<file path="src/rtl/mips_fetch_unit.sv">
// ---------------------------------------------------------------------------
// mips_fetch_unit
//
// Instruction fetch and PC sequencer for the MIPS32 single-issue core.
// Issues word reads to instruction memory, latches the returned instruction
// and holds it (with opc/func split out) until the control unit acknowledges
// it. The control-flow verdict given with the acknowledge selects the next PC.
// An invalid-opcode verdict halts fetch until reset.
//
// Ports:
//   clk, rst_n          clock, asynchronous active-low reset
//   imem_req/imem_addr  instruction read request and word address (= pc)
//   imem_ready/rdata    memory response valid and instruction word
//   inst_valid          inst/opc/func valid, awaiting inst_ack
//   inst, opc, func     latched instruction and its opcode/function fields
//   pc, pc_plus4        current instruction address and its successor
//   inst_ack            instruction consumed; verdict inputs valid
//   isJmp/isBeq/isBne   control-flow verdict from the control unit
//   aluZero             ALU zero flag for the current instruction
//   invOpcode           current instruction is invalid
//   trap                fetch halted on an invalid instruction
//   retired             count of acknowledged valid instructions
// ---------------------------------------------------------------------------
module mips_fetch_unit #(
  parameter logic [31:0] RESET_PC = 32'h0040_0000
) (
  input  logic        clk,
  input  logic        rst_n,
  output logic        imem_req,
  output logic [31:0] imem_addr,
  input  logic        imem_ready,
  input  logic [31:0] imem_rdata,
  output logic        inst_valid,
  output logic [31:0] inst,
  output logic [5:0]  opc,
  output logic [5:0]  func,
  output logic [31:0] pc,
  output logic [31:0] pc_plus4,
  input  logic        inst_ack,
  input  logic        isJmp,
  input  logic        isBeq,
  input  logic        isBne,
  input  logic        aluZero,
  input  logic        invOpcode,
  output logic        trap,
  output logic [31:0] retired
);

  typedef enum logic [1:0] {
    IDLE  = 2'd0,
    FETCH = 2'd1,
    HOLD  = 2'd2,
    HALT  = 2'd3
  } fetchState_t;

  fetchState_t state;

  logic        brTaken;
  logic [31:0] brOffset;
  logic [31:0] jmpTarget;
  logic [31:0] nextPc;

  assign imem_addr = pc;
  assign pc_plus4  = pc + 32'd4;
  assign opc       = inst[31:26];
  assign func      = inst[5:0];

  // Next-PC selection: jump has priority over a taken branch, else fall through.
  always_comb begin
    brTaken   = (isBeq & aluZero) | (isBne & ~aluZero);
    brOffset  = {{14{inst[15]}}, inst[15:0], 2'b00};
    jmpTarget = {pc_plus4[31:28], inst[25:0], 2'b00};
    if (isJmp) begin
      nextPc = jmpTarget;
    end else if (brTaken) begin
      nextPc = pc_plus4 + brOffset;
    end else begin
      nextPc = pc_plus4;
    end
  end

  // Fetch FSM; imem_req/inst_valid/trap are flops updated together with the
  // state so they are a glitch-free function of it.
  always_ff @(posedge clk or negedge rst_n) begin
    if (!rst_n) begin
      state      <= IDLE;
      pc         <= RESET_PC;
      inst       <= 32'd0;
      retired    <= 32'd0;
      imem_req   <= 1'b0;
      inst_valid <= 1'b0;
      trap       <= 1'b0;
    end else begin
      case (state)
        IDLE: begin
          state    <= FETCH;
          imem_req <= 1'b1;
        end
        FETCH: begin
          if (imem_ready) begin
            inst       <= imem_rdata;
            state      <= HOLD;
            imem_req   <= 1'b0;
            inst_valid <= 1'b1;
          end
        end
        HOLD: begin
          if (inst_ack) begin
            inst_valid <= 1'b0;
            if (invOpcode) begin
              // pc and retired stay on the offending instruction
              state <= HALT;
              trap  <= 1'b1;
            end else begin
              retired  <= retired + 32'd1;
              pc       <= nextPc;
              state    <= FETCH;
              imem_req <= 1'b1;
            end
          end
        end
        HALT: begin
          state <= HALT;
        end
        default: begin
          state      <= IDLE;
          imem_req   <= 1'b0;
          inst_valid <= 1'b0;
          trap       <= 1'b0;
        end
      endcase
    end
  end

endmodule

</file>
<file path="config.mk">
export PLATFORM = ihp-sg13g2
export DESIGN_NAME = mips_fetch_unit
export DESIGN_NICKNAME = d
export VERILOG_FILES = /design/src/rtl/mips_fetch_unit.sv
export SDC_FILE = /design/constraint.sdc
export NUM_CORES = 1
export LEC_CHECK = 0
export BUFFER_PORTS_ARGS = -buffer_cell sg13g2_buf_2
export CAP_MARGIN = 0
export CORE_AREA = 20 20 249 252
export DETAILED_ROUTE_END_ITERATION = 7
export DIE_AREA = 0 0 269 272
export GPL_TIMING_DRIVEN = 0
export SLEW_MARGIN = 20
export SYNTH_ARGS = -nofsm -noshare
export SYNTH_HDL_FRONTEND = slang
export SYNTH_SLANG_ARGS = --single-unit
</file>
<file path="constraint.sdc">
create_clock -name clk -period 3.8 [get_ports clk]
set_clock_uncertainty 0.15 [all_clocks]
set_input_delay 1.14 -clock clk [delete_from_list [all_inputs] [get_ports clk]]
set_output_delay 1.14 -clock clk [all_outputs]
set_load 0.01 [all_outputs]
</file>
-- After elaboration in Yosys (flattened, before gate mapping)
Cells that the tools add are included.
- flip-flop bits (word level): 101
- output and inout port bits: 175
- logic and storage cells: 43
- add/subtract/negate cells: 3
- equality and inequality tests: 6
- multiplexer cells: 13
- bitwise gates (word level): 5
- reductions and logical operators: 9
- operator list (cell ; number):
    $mux W32 ; 2
    $add A32 B1 Y32 const B ; 1
    $add A32 B3 Y32 const B ; 1
    $add A32 B32 Y32 ; 1
    $reduce_and A3 Y1 ; 3
    $pmux W2 S4 ; 1
    $mux W2 ; 3
    $ne A2 B2 Y1 const B ; 3
    $mux W1 ; 5
    $eq A2 B2 Y1 const B ; 2
    $reduce_and A2 Y1 ; 2
    $reduce_and A4 Y1 ; 1
    $pmux W1 S3 ; 1
    $reduce_bool A3 Y1 ; 1
    $and A1 B1 Y1 ; 2
    $eq A2 B1 Y1 const B ; 1
    $logic_not A2 Y1 ; 1
    $not A1 Y1 ; 2
    $pmux W1 S2 ; 1
    $reduce_bool A2 Y1 ; 1
    $or A1 B1 Y1 ; 1

-- Logic depth before layout (Yosys ltp)
Gate-level depths: netlist of the first run.
- depth after elaboration: 5
- gate-level depth with buffers: 17
- depth with buffers taken out: 12

-- Least setup slack after synthesis of the first run
OpenSTA, ideal clock, no wires.
- path kind: input to register
- from: input invOpcode
- to: register retired[31]
- setup time: 0.123 ns
- data arrival time: 2.978 ns
- required time: 3.527 ns
- path slack: 0.549 ns
- stages on the path: 13
- path buffers: 2
- cell sequence: nand2b_1 nor3_1 buf_2 and4_1 nand4_1 nor4_2 and3_1 and3_1 buf_1 and4_1 and3_2 nand3_1 xnor2_1
- word-level cells in the longest chain between the ends: 2
- ends and longest elaborated chain (item ; line ; source):
    start: declaration ; 44 ; input logic invOpcode,
    $not A1 Y1 (no line) ; - ;
    $reduce_and A3 Y1 (no line) ; - ;
    end signal: assignment ; 115 ; retired <= retired + 32'd1;
    end: declaration ; 46 ; output logic [31:0] retired
No other way between the ends.
A chain may end at the register's enable or synchronous reset.

-- Worst setup path in the final report of the first run
- from: register pc[4], in the netlist imem_addr[4]
- to: output pc_plus4[30]
- word-level cells in the longest chain between the ends: 1
- ends and longest elaborated chain (item ; line ; source):
    start: declaration ; 37 ; output logic [31:0] pc,
    start signal: assignment ; 116 ; pc <= nextPc;
    $add A32 B3 Y32 ; 64 ; assign pc_plus4 = pc + 32'd4;
    end: declaration ; 38 ; output logic [31:0] pc_plus4,
No other way between the ends.

==> qor.yml, run 1 <==
worst_setup_path:
  cp_top_family: "simple AND/OR/NAND/NOR gates"
  cp_slowest_stage_delay_ns: 0.20
  path_cells: "buf_16 > buf_4 > nand4_1 > buf_4 > buf_4 > nor3_2 > nand4_1 > buf_4 > nor4_2 > buf_2 > nand3_1 > or2_1 > nor2_1 > xor2_1 > buf_2"
  worstSetupPathType: "register to output port"
  startpoint: "imem_addr[4]"
  slowest_stage: "dfrbpq_2"
  timing.rr.start: "imem_addr[4]"
  start_kind: "register"
  required_ns: 2.51
  crit_fanout: 8
  critPathBufInv: 7
  crit_arrival_ns: 2.32
  crit_top_cell: "buf_4"
  end_kind: "output port"
cells_and_area:
  final_util: 0.317
  n_fill_cell: 3502
  syn_to_final_growth_pct: 26.7
  n_antenna_cell: 0
  layout-drive-gt1-share: 0.222
  nets: 1265
  final_cells: 1235
detailed_routing:
  drcViolationCount: 0
  vias: 7587
  drt_first_iter_violations: 531
  wirelength_um: 41700
  drt-vias-per-instance: 6.14
  first_pass_iters: 5
  ant_nets: 0
  drt-wirelength-per-cell_um: 33.8
clock_tree:
  clock_latency_ns: 0.30
  path_clk_slew_ns: 0.03
  tritoncts: "done"
  cts_made_buffers: 17
  cts_root_buf: "buf_8"
  clockBufferDepth: 2
  htreeDepth: 4
  numClockSinks: 99
yosys:
  yosysWarningCount: 1
  synth-main-ff-cell: "dfrbpq_1"
  synthCells: 900
  ys_seq_area_frac: 0.374
  synth_xor_area_frac: 0.0829
  synth_common_cells: "buf_1, dfrbpq_1, nand2_1"
  yosys.area.top_type_share: 0.374
  synthDistinctLibCells: 37
  synthTopCellsByArea: "dfrbpq_1, mux2_1, buf_1"
  ys_ff_latch: 99
  synthMuxAreaShare: 0.0617
  post-synth-top-area-cell: "dfrbpq_1"
  synth_compound_area_frac: 0.120
  yosysMostFrequentCell: "buf_1"
  syn-cell-area_um2: 13000
  syn_area_per_cell_um2: 14.4
  synth-simple-area-share: 0.258
  synth_comb_area_leader: "simple AND/OR/NAND/NOR gates"
sta:
  final.min_clock_period_ns: 3.61
  layout_setup_ws_ns: 0.188
  drv_slew: 0
  drv_fanout: 1
  setup_viol: 0
  rsz0062_at_grt: "no"
  fin_hold_ws_ns: 0.129
  max_freq_mhz: 277
  final-hold-violation-count: 0
  maxSlewHeadroom: 0.837
  worst_slew_pin_slew_ns: 0.408
  min_period_over_period: 0.951
power_and_ir_drop:
  ir_drop_uv: 8300
  p_leak_nw: 2290
  power_density_nw_per_um2: 264
  power_w: 0.00433
die:
  core_um2: 51800
  rows: 60
  ios: 216
  nWellTaps: 0
  dieArea_um2: 73200
  die_y_um: 272
  die_w_um: 269
  initial_core_util: 0.250
placed_design:
  gp_congestion: 0.539
  dp.cells: 1173
  dp_hpwl_um: 33300
  io_buffers: 209
  post-place-ws_ns: -0.0617
grt:
  grt_usage: 0.0734
  antenna_found_initial: 0
  grt_max_degree: 17
  grt_overflow: 0
  grt_pass1_vias: 7448
  grt_pass1_wl_um: 59400
run:
  maxCapViolations: 0
outcome:
  failed_checks: "fanout limit"
  status: "finished with violations"
min_path:
  hold_class: "register to register"
  hold_start: "retired[31]"
-- what timing repair did --
item,in CTS,in global routing
gates resized for setup,4,10
setup buffers,30,11
hold buffers,0,0
pin swaps,3,6
setup endpoints to repair,9,10
hold endpoints to repair,0,0
-- cells by family (layout without fill, tap and decap cells) --
group,after synthesis,in the layout
AO/OA/AOI/OAI,153,153
XOR/XNOR,74,74
buffers and inverters,171,501
flip-flops,99,99
multiplexers,43,43
other,1,6
AND/OR/NAND/NOR,359,359
-- state kept, by name, indices dropped and copies added (netlist names) --
| signal | flops |
|---|---|
| state | 2 |
| trap | 1 |
| retired | 32 |
| imem_addr | 30 |
| imem_req | 1 |
| inst | 32 |
| inst_valid | 1 |
-- through the flow --
stage / TNS (ns) / area [um2]
3_5_place_dp: -0.100 / 15300
3_3_place_gp: 0 / 14900
5_1_grt: 0 / 16400
2_1_floorplan: 0 / 13000
4_1_cts: 0 / 16400
6_report: 0 / 16400
-- final timing paths --
kind	cells past startpoint	to	slack, ns
min in group asynchronous	3	imem_addr[20]	1.31
max in group asynchronous	5	inst[25]	1.52
max	15	pc_plus4[30]	0.19
min reg2reg	1	retired[31]	0.13
min	1	retired[31]	0.13
max reg2reg	20	imem_addr[30]	0.26
-- layout by cell type (no fill, tap or decap), drive strengths merged --
cell    synthesis  layout
nor2b           8       8
or2             8       8
a221oi         19      19
nand3b          6       6
mux2           42      42
xnor2          44      44
inv            47      60
dfrbpq         99      99
a21oi          33      33
or3             2       2
and3           16      16
nand4          18      18
a22oi          19      19
nand2          92      92
or4             9       9
nand2b         11      11
nor3           30      30
nor2           59      59
xor2           30      30
tielo           1       6
mux4            1       1
and4           13      13
a21o            9       9
o21ai          73      73
and2           24      24
nor4           16      16
buf           124     441
nand3          47      47
-- cell type report --
class | count | area, um2 | area share
multi-input cells | 629 | 6790 | 0.414
tie cells | 6 | 43.5 | 0.00265
repair buffers | 302 | 2600 | 0.158
flip-flops and latches | 99 | 4850 | 0.296
inverters | 47 | 258 | 0.0157
plain buffers | 122 | 1050 | 0.0642
clock inverters | 13 | 70.8 | 0.00431
clock buffers | 17 | 749 | 0.0456
-- routing by layer --
layer	vias up	wire, um	track usage	part of all wire
Metal4	4	1890	0.00125	0.045
Metal3	292	18100	0.114	0.43
Metal5	-	36	0	0.00086
Metal2	3494	21700	0.186	0.52
Metal1	3797	-	-	-
-- power by group --
group	switching, W	internal (W)	total [W]
combinational	0.000832	0.000670	0.00150
clock	0.000367	0.000641	0.00101
sequential	0.000139	0.00167	0.00181
Power figures use the tool's default switching activity.
==> inputs of run 2 (changes only) <==
--- a/config.mk
+++ b/config.mk
@@ -7,9 +7,9 @@
 export LEC_CHECK = 0
 export BUFFER_PORTS_ARGS = -buffer_cell sg13g2_buf_2
 export CAP_MARGIN = 0
-export CORE_AREA = 20 20 249 252
+export CORE_AREA = 20 20 262 241
 export DETAILED_ROUTE_END_ITERATION = 7
-export DIE_AREA = 0 0 269 272
+export DIE_AREA = 0 0 282 261
 export GPL_TIMING_DRIVEN = 0
 export SLEW_MARGIN = 20
 export SYNTH_ARGS = -nofsm -noshare
==> run 2 against run 1 <==
Effect of this change: worst hold slack got worse by 0.0012 ns; register-to-register slack got worse by 0.02 ns; critical path type unchanged; sequential cell count unchanged; final cell count down 1.9%; critical path depth is the same; wire length barely moved; highest routed layer unchanged; final area down 1.2%; first-iteration DRC count shrank 18%; clock-buffer cell count did not move; combinational power about the same; the flow still finishes with violations (fanout limit); sequential share of layout area grew 0.36 points.
==> qor.yml, run 2 (synthesized netlist as in run 1, its figures left out) <==
detailed_routing:
  drt_first_iter_violations: 438  # was 531
  routed.top_layer: "Metal5"  # unchanged
  drt-wirelength-per-cell_um: 34.4  # was 33.8 um
  vias: 7373  # was 7,587
  routed-wl-metal3_um: 19100  # was 18,100 um
  first_pass_iters: 6  # was 5
  drcViolationCount: 0  # unchanged
  ant_nets: 0  # unchanged
  metal4_length_um: 1830  # was 1890 um
  metal2_length_um: 20600  # was 21,700 um
  wirelength_um: 41700  # about the same
  drt-vias-per-instance: 6.08  # was 6.14
sta:
  final-hold-violation-count: 0  # unchanged
  setup_viol: 0  # unchanged
  maxSlewHeadroom: 0.822  # was 0.837
  drv_slew: 0  # unchanged
  drv_fanout: 1  # unchanged
  final.min_clock_period_ns: 3.62  # was 3.61 ns
  max_freq_mhz: 276  # was 277 MHz
  worst_slew_pin_slew_ns: 0.447  # was 0.408 ns
  min_period_over_period: 0.954  # was 0.951
power_and_ir_drop:
  power_density_nw_per_um2: 267  # was 264 nW/um2
  p_int_w: 0.00298  # was 0.00299 W
  ir_drop_uv: 6890  # was 8300 uV
  clockPowerShare: 0.231  # was 0.234
  seqPwrFrac: 0.420  # was 0.419
  swShare: 0.310  # was 0.309
  p_leak_nw: 2310  # was 2290 nW
  switching_power_w: 0.00134  # about the same
  combPwrFrac: 0.350  # was 0.347
cells_and_area:
  final_cells: 1212  # was 1,235
  nets: 1242  # was 1,265
  layout-drive-gt1-share: 0.222  # about the same
  final_util: 0.312  # was 0.317
  mostFrequentLayoutCells: "buf_2, buf_1, dfrbpq_1"  # unchanged
  layout_commonest_cell: "buf_2"  # unchanged
  n_antenna_cell: 0  # unchanged
  syn_to_final_growth_pct: 25.2  # was 26.7%
die:
  ios: 216  # unchanged
  die_y_um: 261  # was 272 um
  nWellTaps: 0  # unchanged
  initial_core_util: 0.249  # was 0.250
  dieArea_um2: 73600  # was 73,200 um2
  rows: 57  # was 60
  die_w_um: 282  # was 269 um
  core_um2: 52000  # was 51,800 um2
outcome:
  status: "finished with violations"  # unchanged
  failed_checks: "fanout limit"  # unchanged
grt:
  antenna_found_initial: 0  # unchanged
  grt_overflow: 0  # unchanged
  grt_max_degree: 17  # unchanged
  grt_pass1_wl_um: 59400  # about the same
  grt_usage: 0.0730  # was 0.0734
  grt_pass1_vias: 7450  # was 7,448
clock_tree:
  tritoncts: "done"  # unchanged
  cts_root_buf: "buf_8"  # unchanged
  path_clk_slew_ns: 0.03  # about the same
  clockBufferDepth: 2  # unchanged
  cts_made_buffers: 17  # unchanged
  htreeDepth: 4  # unchanged
  numClockSinks: 99  # unchanged
  clock_latency_ns: 0.31  # was 0.30 ns
worst_setup_path:
  start_kind: "register"  # unchanged
  required_ns: 2.51  # about the same
  crit_fanout: 8  # unchanged
  crit_arrival_ns: 2.33  # was 2.32 ns
  worstSetupPathType: "register to output port"  # unchanged
  end_kind: "output port"  # unchanged
placed_design:
  gp_congestion: 0.558  # was 0.539
  dp.cells: 1172  # was 1,173
  dp_hpwl_um: 34300  # was 33,300 um
  io_buffers: 209  # unchanged
run:
  maxCapViolations: 0  # unchanged
min_path:
  hold_class: "register to register"  # unchanged
run 2: changes by cell type in the layout (fill, tap and decap cells not counted):
| cell | change |
|---|---|
| nor2_1 | +1 |
| nand2_1 | +2 |
| buf_4 | -2 |
| nand2_2 | -2 |
| a21oi_2 | -1 |
| a21oi_1 | +1 |
| buf_2 | +1 |
| nor2_2 | -1 |
| buf_1 | -22 |
run 2: final timing paths:
check,depth (start not counted),slack [ns],from,to
max,15,0.18,imem_addr[4],pc_plus4[30]
min,1,0.13,trap,trap
max reg2reg,20,0.24,imem_addr[4],imem_addr[27]
min reg2reg,1,0.13,trap,trap
max in group asynchronous,4,1.80,rst_n,imem_addr[15]
min in group asynchronous,2,1.09,rst_n,inst[2]
run 2: layer usage:
layer,vias up,global-route usage
Metal1,3748,-
Metal5,-,0.00158
Metal3,238,0.121
Metal2,3379,0.170
Metal4,8,0.00468
run 2: final cells by class:
cell class              instances  area, um2
inverters                      47        258
plain buffers                 123       1060
flip-flops and latches         99       4850
fillers                      3547      35800
repair buffers                278       2410
multi-input cells             629       6780
clock buffers                  17        749
tie cells                       6       43.5
clock inverters                13       70.8
run 2: through the flow:
| step | area (um2) | worst slack, ns | power [W] | setup TNS [ns] | hold WS (ns) |
|---|---|---|---|---|---|
| detailed placement | 15300 | -0.106 | 0.00334 | -0.205 | 0.125 |
| global route | 16200 | -0.00291 | 0.00456 | -0.00291 | 0.147 |
| floorplan | 13000 | 0.549 | 0.00270 | 0 | 0.136 |
| global placement | 14900 | 0.100 | 0.00326 | 0 | 0.124 |
| CTS | 16200 | 0.0258 | 0.00436 | 0 | 0.132 |
| finish | 16200 | 0.176 | 0.00433 | 0 | 0.128 |
run 2: timing repair:
item                       4_1_cts  5_1_grt
resized for setup                4        2
pin swaps                        3        6
setup endpoints to repair       11        7
hold buffers                     0        0
setup buffers                    3        8
run 2: power groups by stage:
stage	Sequential, W	Clock, W	Combinational, W
2_1_floorplan	0.00182	0	0.000885
3_3_place_gp	0.00183	0	0.00143
3_5_place_dp	0.00184	0	0.00150
4_1_cts	0.00182	0.00103	0.00151
5_1_grt	0.00185	0.00106	0.00165
6_report	0.00182	0.000998	0.00151
run 2: worst max-delay path, stage by stage, from the launching register on:
cell and delay, ns:
dfrbpq_2 0.21, buf_16 0.08, buf_2 0.12, nand4_1 0.14, buf_4 0.11, buf_4 0.10
nor3_2 0.13, nand4_1 0.17, buf_4 0.13, nor4_2 0.15, nand3_1 0.15, or2_1 0.13
buf_1 0.10, nor2_1 0.09, xor2_1 0.12, buf_2 0.11
==> inputs of run 3 (changes only) <==
--- a/config.mk
+++ b/config.mk
@@ -10,6 +10,7 @@
 export CORE_AREA = 20 20 262 241
 export DETAILED_ROUTE_END_ITERATION = 7
 export DIE_AREA = 0 0 282 261
+export GPL_ROUTABILITY_DRIVEN = 0
 export GPL_TIMING_DRIVEN = 0
 export SLEW_MARGIN = 20
 export SYNTH_ARGS = -nofsm -noshare
==> constraint.sdc (replaced) <==
create_clock -name clk -period 3.15 [get_ports clk]
set_clock_uncertainty 0.15 [all_clocks]
set_input_delay 0.945 -clock clk [delete_from_list [all_inputs] [get_ports clk]]
set_output_delay 0.945 -clock clk [all_outputs]
set_load 0.01 [all_outputs]
==> run 3 against run 2 <==
Effect of this change: the run still ends with fanout limit unresolved; global-route usage up 0.093 points; clock power up 21%; register-to-register slack worse by 0.11 ns; worst setup slack got worse by 0.069 ns; sequential share of layout area is 0.49 points lower; sequential power grew 21%; worst hold slack about the same; via count grew 2.3%; sequential cell count unchanged; critical path type unchanged; largest cell class unchanged; highest routed layer unchanged.
==> qor.yml, run 3 (synthesized netlist as in run 1, its figures left out) <==
outcome:
  status: "finished with violations"  # unchanged
  failed_checks: "fanout limit"  # unchanged
clock_tree:
  cts_root_buf: "buf_8"  # unchanged
  tritoncts: "done"  # unchanged
  clockBufferDepth: 2  # unchanged
  clock_latency_ns: 0.31  # about the same
  htreeDepth: 4  # unchanged
  path_clk_slew_ns: 0.03  # about the same
  numClockSinks: 99  # unchanged
  cts_made_buffers: 17  # unchanged
  holdBufCountCts: 0  # unchanged
die:
  initial_core_util: 0.249  # unchanged
  die_w_um: 282  # unchanged
  ios: 216  # unchanged
  core_um2: 52000  # unchanged
  rows: 57  # unchanged
  nWellTaps: 0  # unchanged
  die_y_um: 261  # unchanged
  dieArea_um2: 73600  # unchanged
sta:
  worst_slew_pin_slew_ns: 0.434  # was 0.447 ns
  drv_fanout: 1  # unchanged
  min_period_over_period: 0.966
  final.min_clock_period_ns: 3.04
  maxSlewHeadroom: 0.827  # was 0.822
  final-hold-violation-count: 0  # unchanged
  fin_hold_ws_ns: 0.128  # about the same
  layout_setup_ws_ns: 0.107  # was 0.176 ns
  setup_viol: 0  # unchanged
  drv_slew: 0  # unchanged
  rsz0062_at_grt: "yes"
  max_freq_mhz: 329
detailed_routing:
  drt_first_iter_violations: 482  # was 438
  first_pass_iters: 6  # unchanged
  drcViolationCount: 0  # unchanged
  drt-wirelength-per-cell_um: 33.9  # was 34.4 um
  vias: 7539  # was 7,373
  drt-vias-per-instance: 6.03  # was 6.08
  ant_nets: 0  # unchanged
  wirelength_um: 42400  # was 41,700 um
grt:
  grt_pass1_vias: 7516  # was 7,450
  grt_usage: 0.0739  # was 0.0730
  grt_overflow: 0  # unchanged
  antenna_found_initial: 0  # unchanged
  grt_pass1_wl_um: 60200  # was 59,400 um
  grt_max_degree: 17  # unchanged
power_and_ir_drop:
  clockPowerShare: 0.230  # was 0.231
  p_int_w: 0.00362  # was 0.00298 W
  ir_drop_uv: 11300  # was 6890 uV
  switching_power_w: 0.00164  # was 0.00134 W
  p_leak_nw: 2290  # was 2310 nW
  combPwrFrac: 0.352  # was 0.350
  swShare: 0.311  # was 0.310
  power_density_nw_per_um2: 318  # was 267 nW/um2
  seqPwrFrac: 0.419  # was 0.420
cells_and_area:
  layout_commonest_cell: "buf_2"  # unchanged
  n_fill_cell: 3532  # was 3,547
  layout-drive-gt1-share: 0.231  # was 0.222
  nets: 1281  # was 1,242
  syn_to_final_growth_pct: 27.6  # was 25.2%
  n_antenna_cell: 0  # unchanged
  final_area_um2: 16500  # was 16,200 um2
  mostFrequentLayoutCells: "buf_2, buf_1, nand2_1"  # was buf_2, buf_1, dfrbpq_1
worst_setup_path:
  r2r_end: "imem_addr[27]"  # unchanged
  startpoint: "imem_addr[12]"  # was imem_addr[4]
  r2r_cells: 18  # was 20
  crit_arrival_ns: 1.95  # was 2.33 ns
  worstSetupPathType: "register to output port"  # unchanged
  required_ns: 2.05  # was 2.51 ns
  crit_fanout: 8  # unchanged
  ff2ff_setup_slack_ns: 0.13  # was 0.24 ns
  end_kind: "output port"  # unchanged
  timing.rr.start: "imem_addr[4]"  # unchanged
  start_kind: "register"  # unchanged
placed_design:
  io_buffers: 209  # unchanged
  post-place-ws_ns: -0.561  # was -0.106 ns
  dp_hpwl_um: 34300  # unchanged
  place_area_um2: 15300  # unchanged
min_path:
  whs_endpoint: "retired[31]"  # was trap
  hold_class: "register to register"  # unchanged
  whs_path_depth: 1  # unchanged
  hold_start: "retired[31]"  # was trap
run:
  maxCapViolations: 0  # unchanged
-- run 3: worst max-delay path by stage --
| stage | cells past startpoint | to | slack (ns) |
|---|---|---|---|
| floorplan | 13 | retired[31] | 0.09 |
| global placement | 14 | retired[31] | -0.35 |
| detailed placement | 15 | pc_plus4[30] | -0.56 |
| CTS | 13 | pc_plus4[30] | -0.04 |
| global route | 11 | pc_plus4[30] | -0.05 |
| finish | 11 | pc_plus4[28] | 0.11 |
-- run 3: routing by layer --
layer	routed length, um	GRT usage	part of all wire	vias up
Metal1	-	-	-	3827
Metal2	20900	0.173	0.49	3445
Metal3	19200	0.122	0.45	260
Metal4	2020	0.00462	0.047	7
Metal5	250	0.00158	0.0059	-
-- run 3: power groups by stage --
stage / registers (W) / clock network (W) / logic (W)
floorplan: 0.00219 / 0 / 0.00107
global placement: 0.00221 / 0 / 0.00173
detailed placement: 0.00222 / 0 / 0.00181
CTS: 0.00221 / 0.00124 / 0.00183
global route: 0.00224 / 0.00128 / 0.00202
finish: 0.00220 / 0.00121 / 0.00185
-- run 3: repair_timing --
action	CTS	global route
setup buffers	35	29
gates resized for setup	33	13
endpoints found under the hold margin	0	0
pin swaps	14	14
setup endpoints to repair	37	25
-- run 3: through the flow --
step	utilization	power, W	setup TNS, ns	instances
after floorplan	-	0.00326	0	905
after global placement	0.286	0.00394	-1.57	1114
after detailed placement	0.294	0.00403	-11.22	1172
after CTS	0.315	0.00527	-0.0973	1227
after global routing	0.318	0.00554	-0.196	1251
final	0.318	0.00526	0	1251
-- run 3: final cells by class --
cell class / count / area (um2) / area share
clock inverter: 13 / 70.8 / 0.00428
buffer: 114 / 916 / 0.0554
multi-input combinational: 629 / 6810 / 0.412
timing repair buffer: 326 / 2830 / 0.171
clock buffer: 17 / 749 / 0.0453
inverter: 47 / 258 / 0.0156
tie: 6 / 43.5 / 0.00263
sequential: 99 / 4870 / 0.294
-- run 3: worst max-delay path, stage by stage (launching register included) --
cell and delay [ns]:
dfrbpq_2 0.23, buf_4 0.14, and3_1 0.12, and2_2 0.12
nand4_1 0.13, buf_4 0.12, nor4_2 0.15, buf_1 0.13
and2_2 0.15, nand3_1 0.10, xnor2_1 0.13, buf_2 0.11
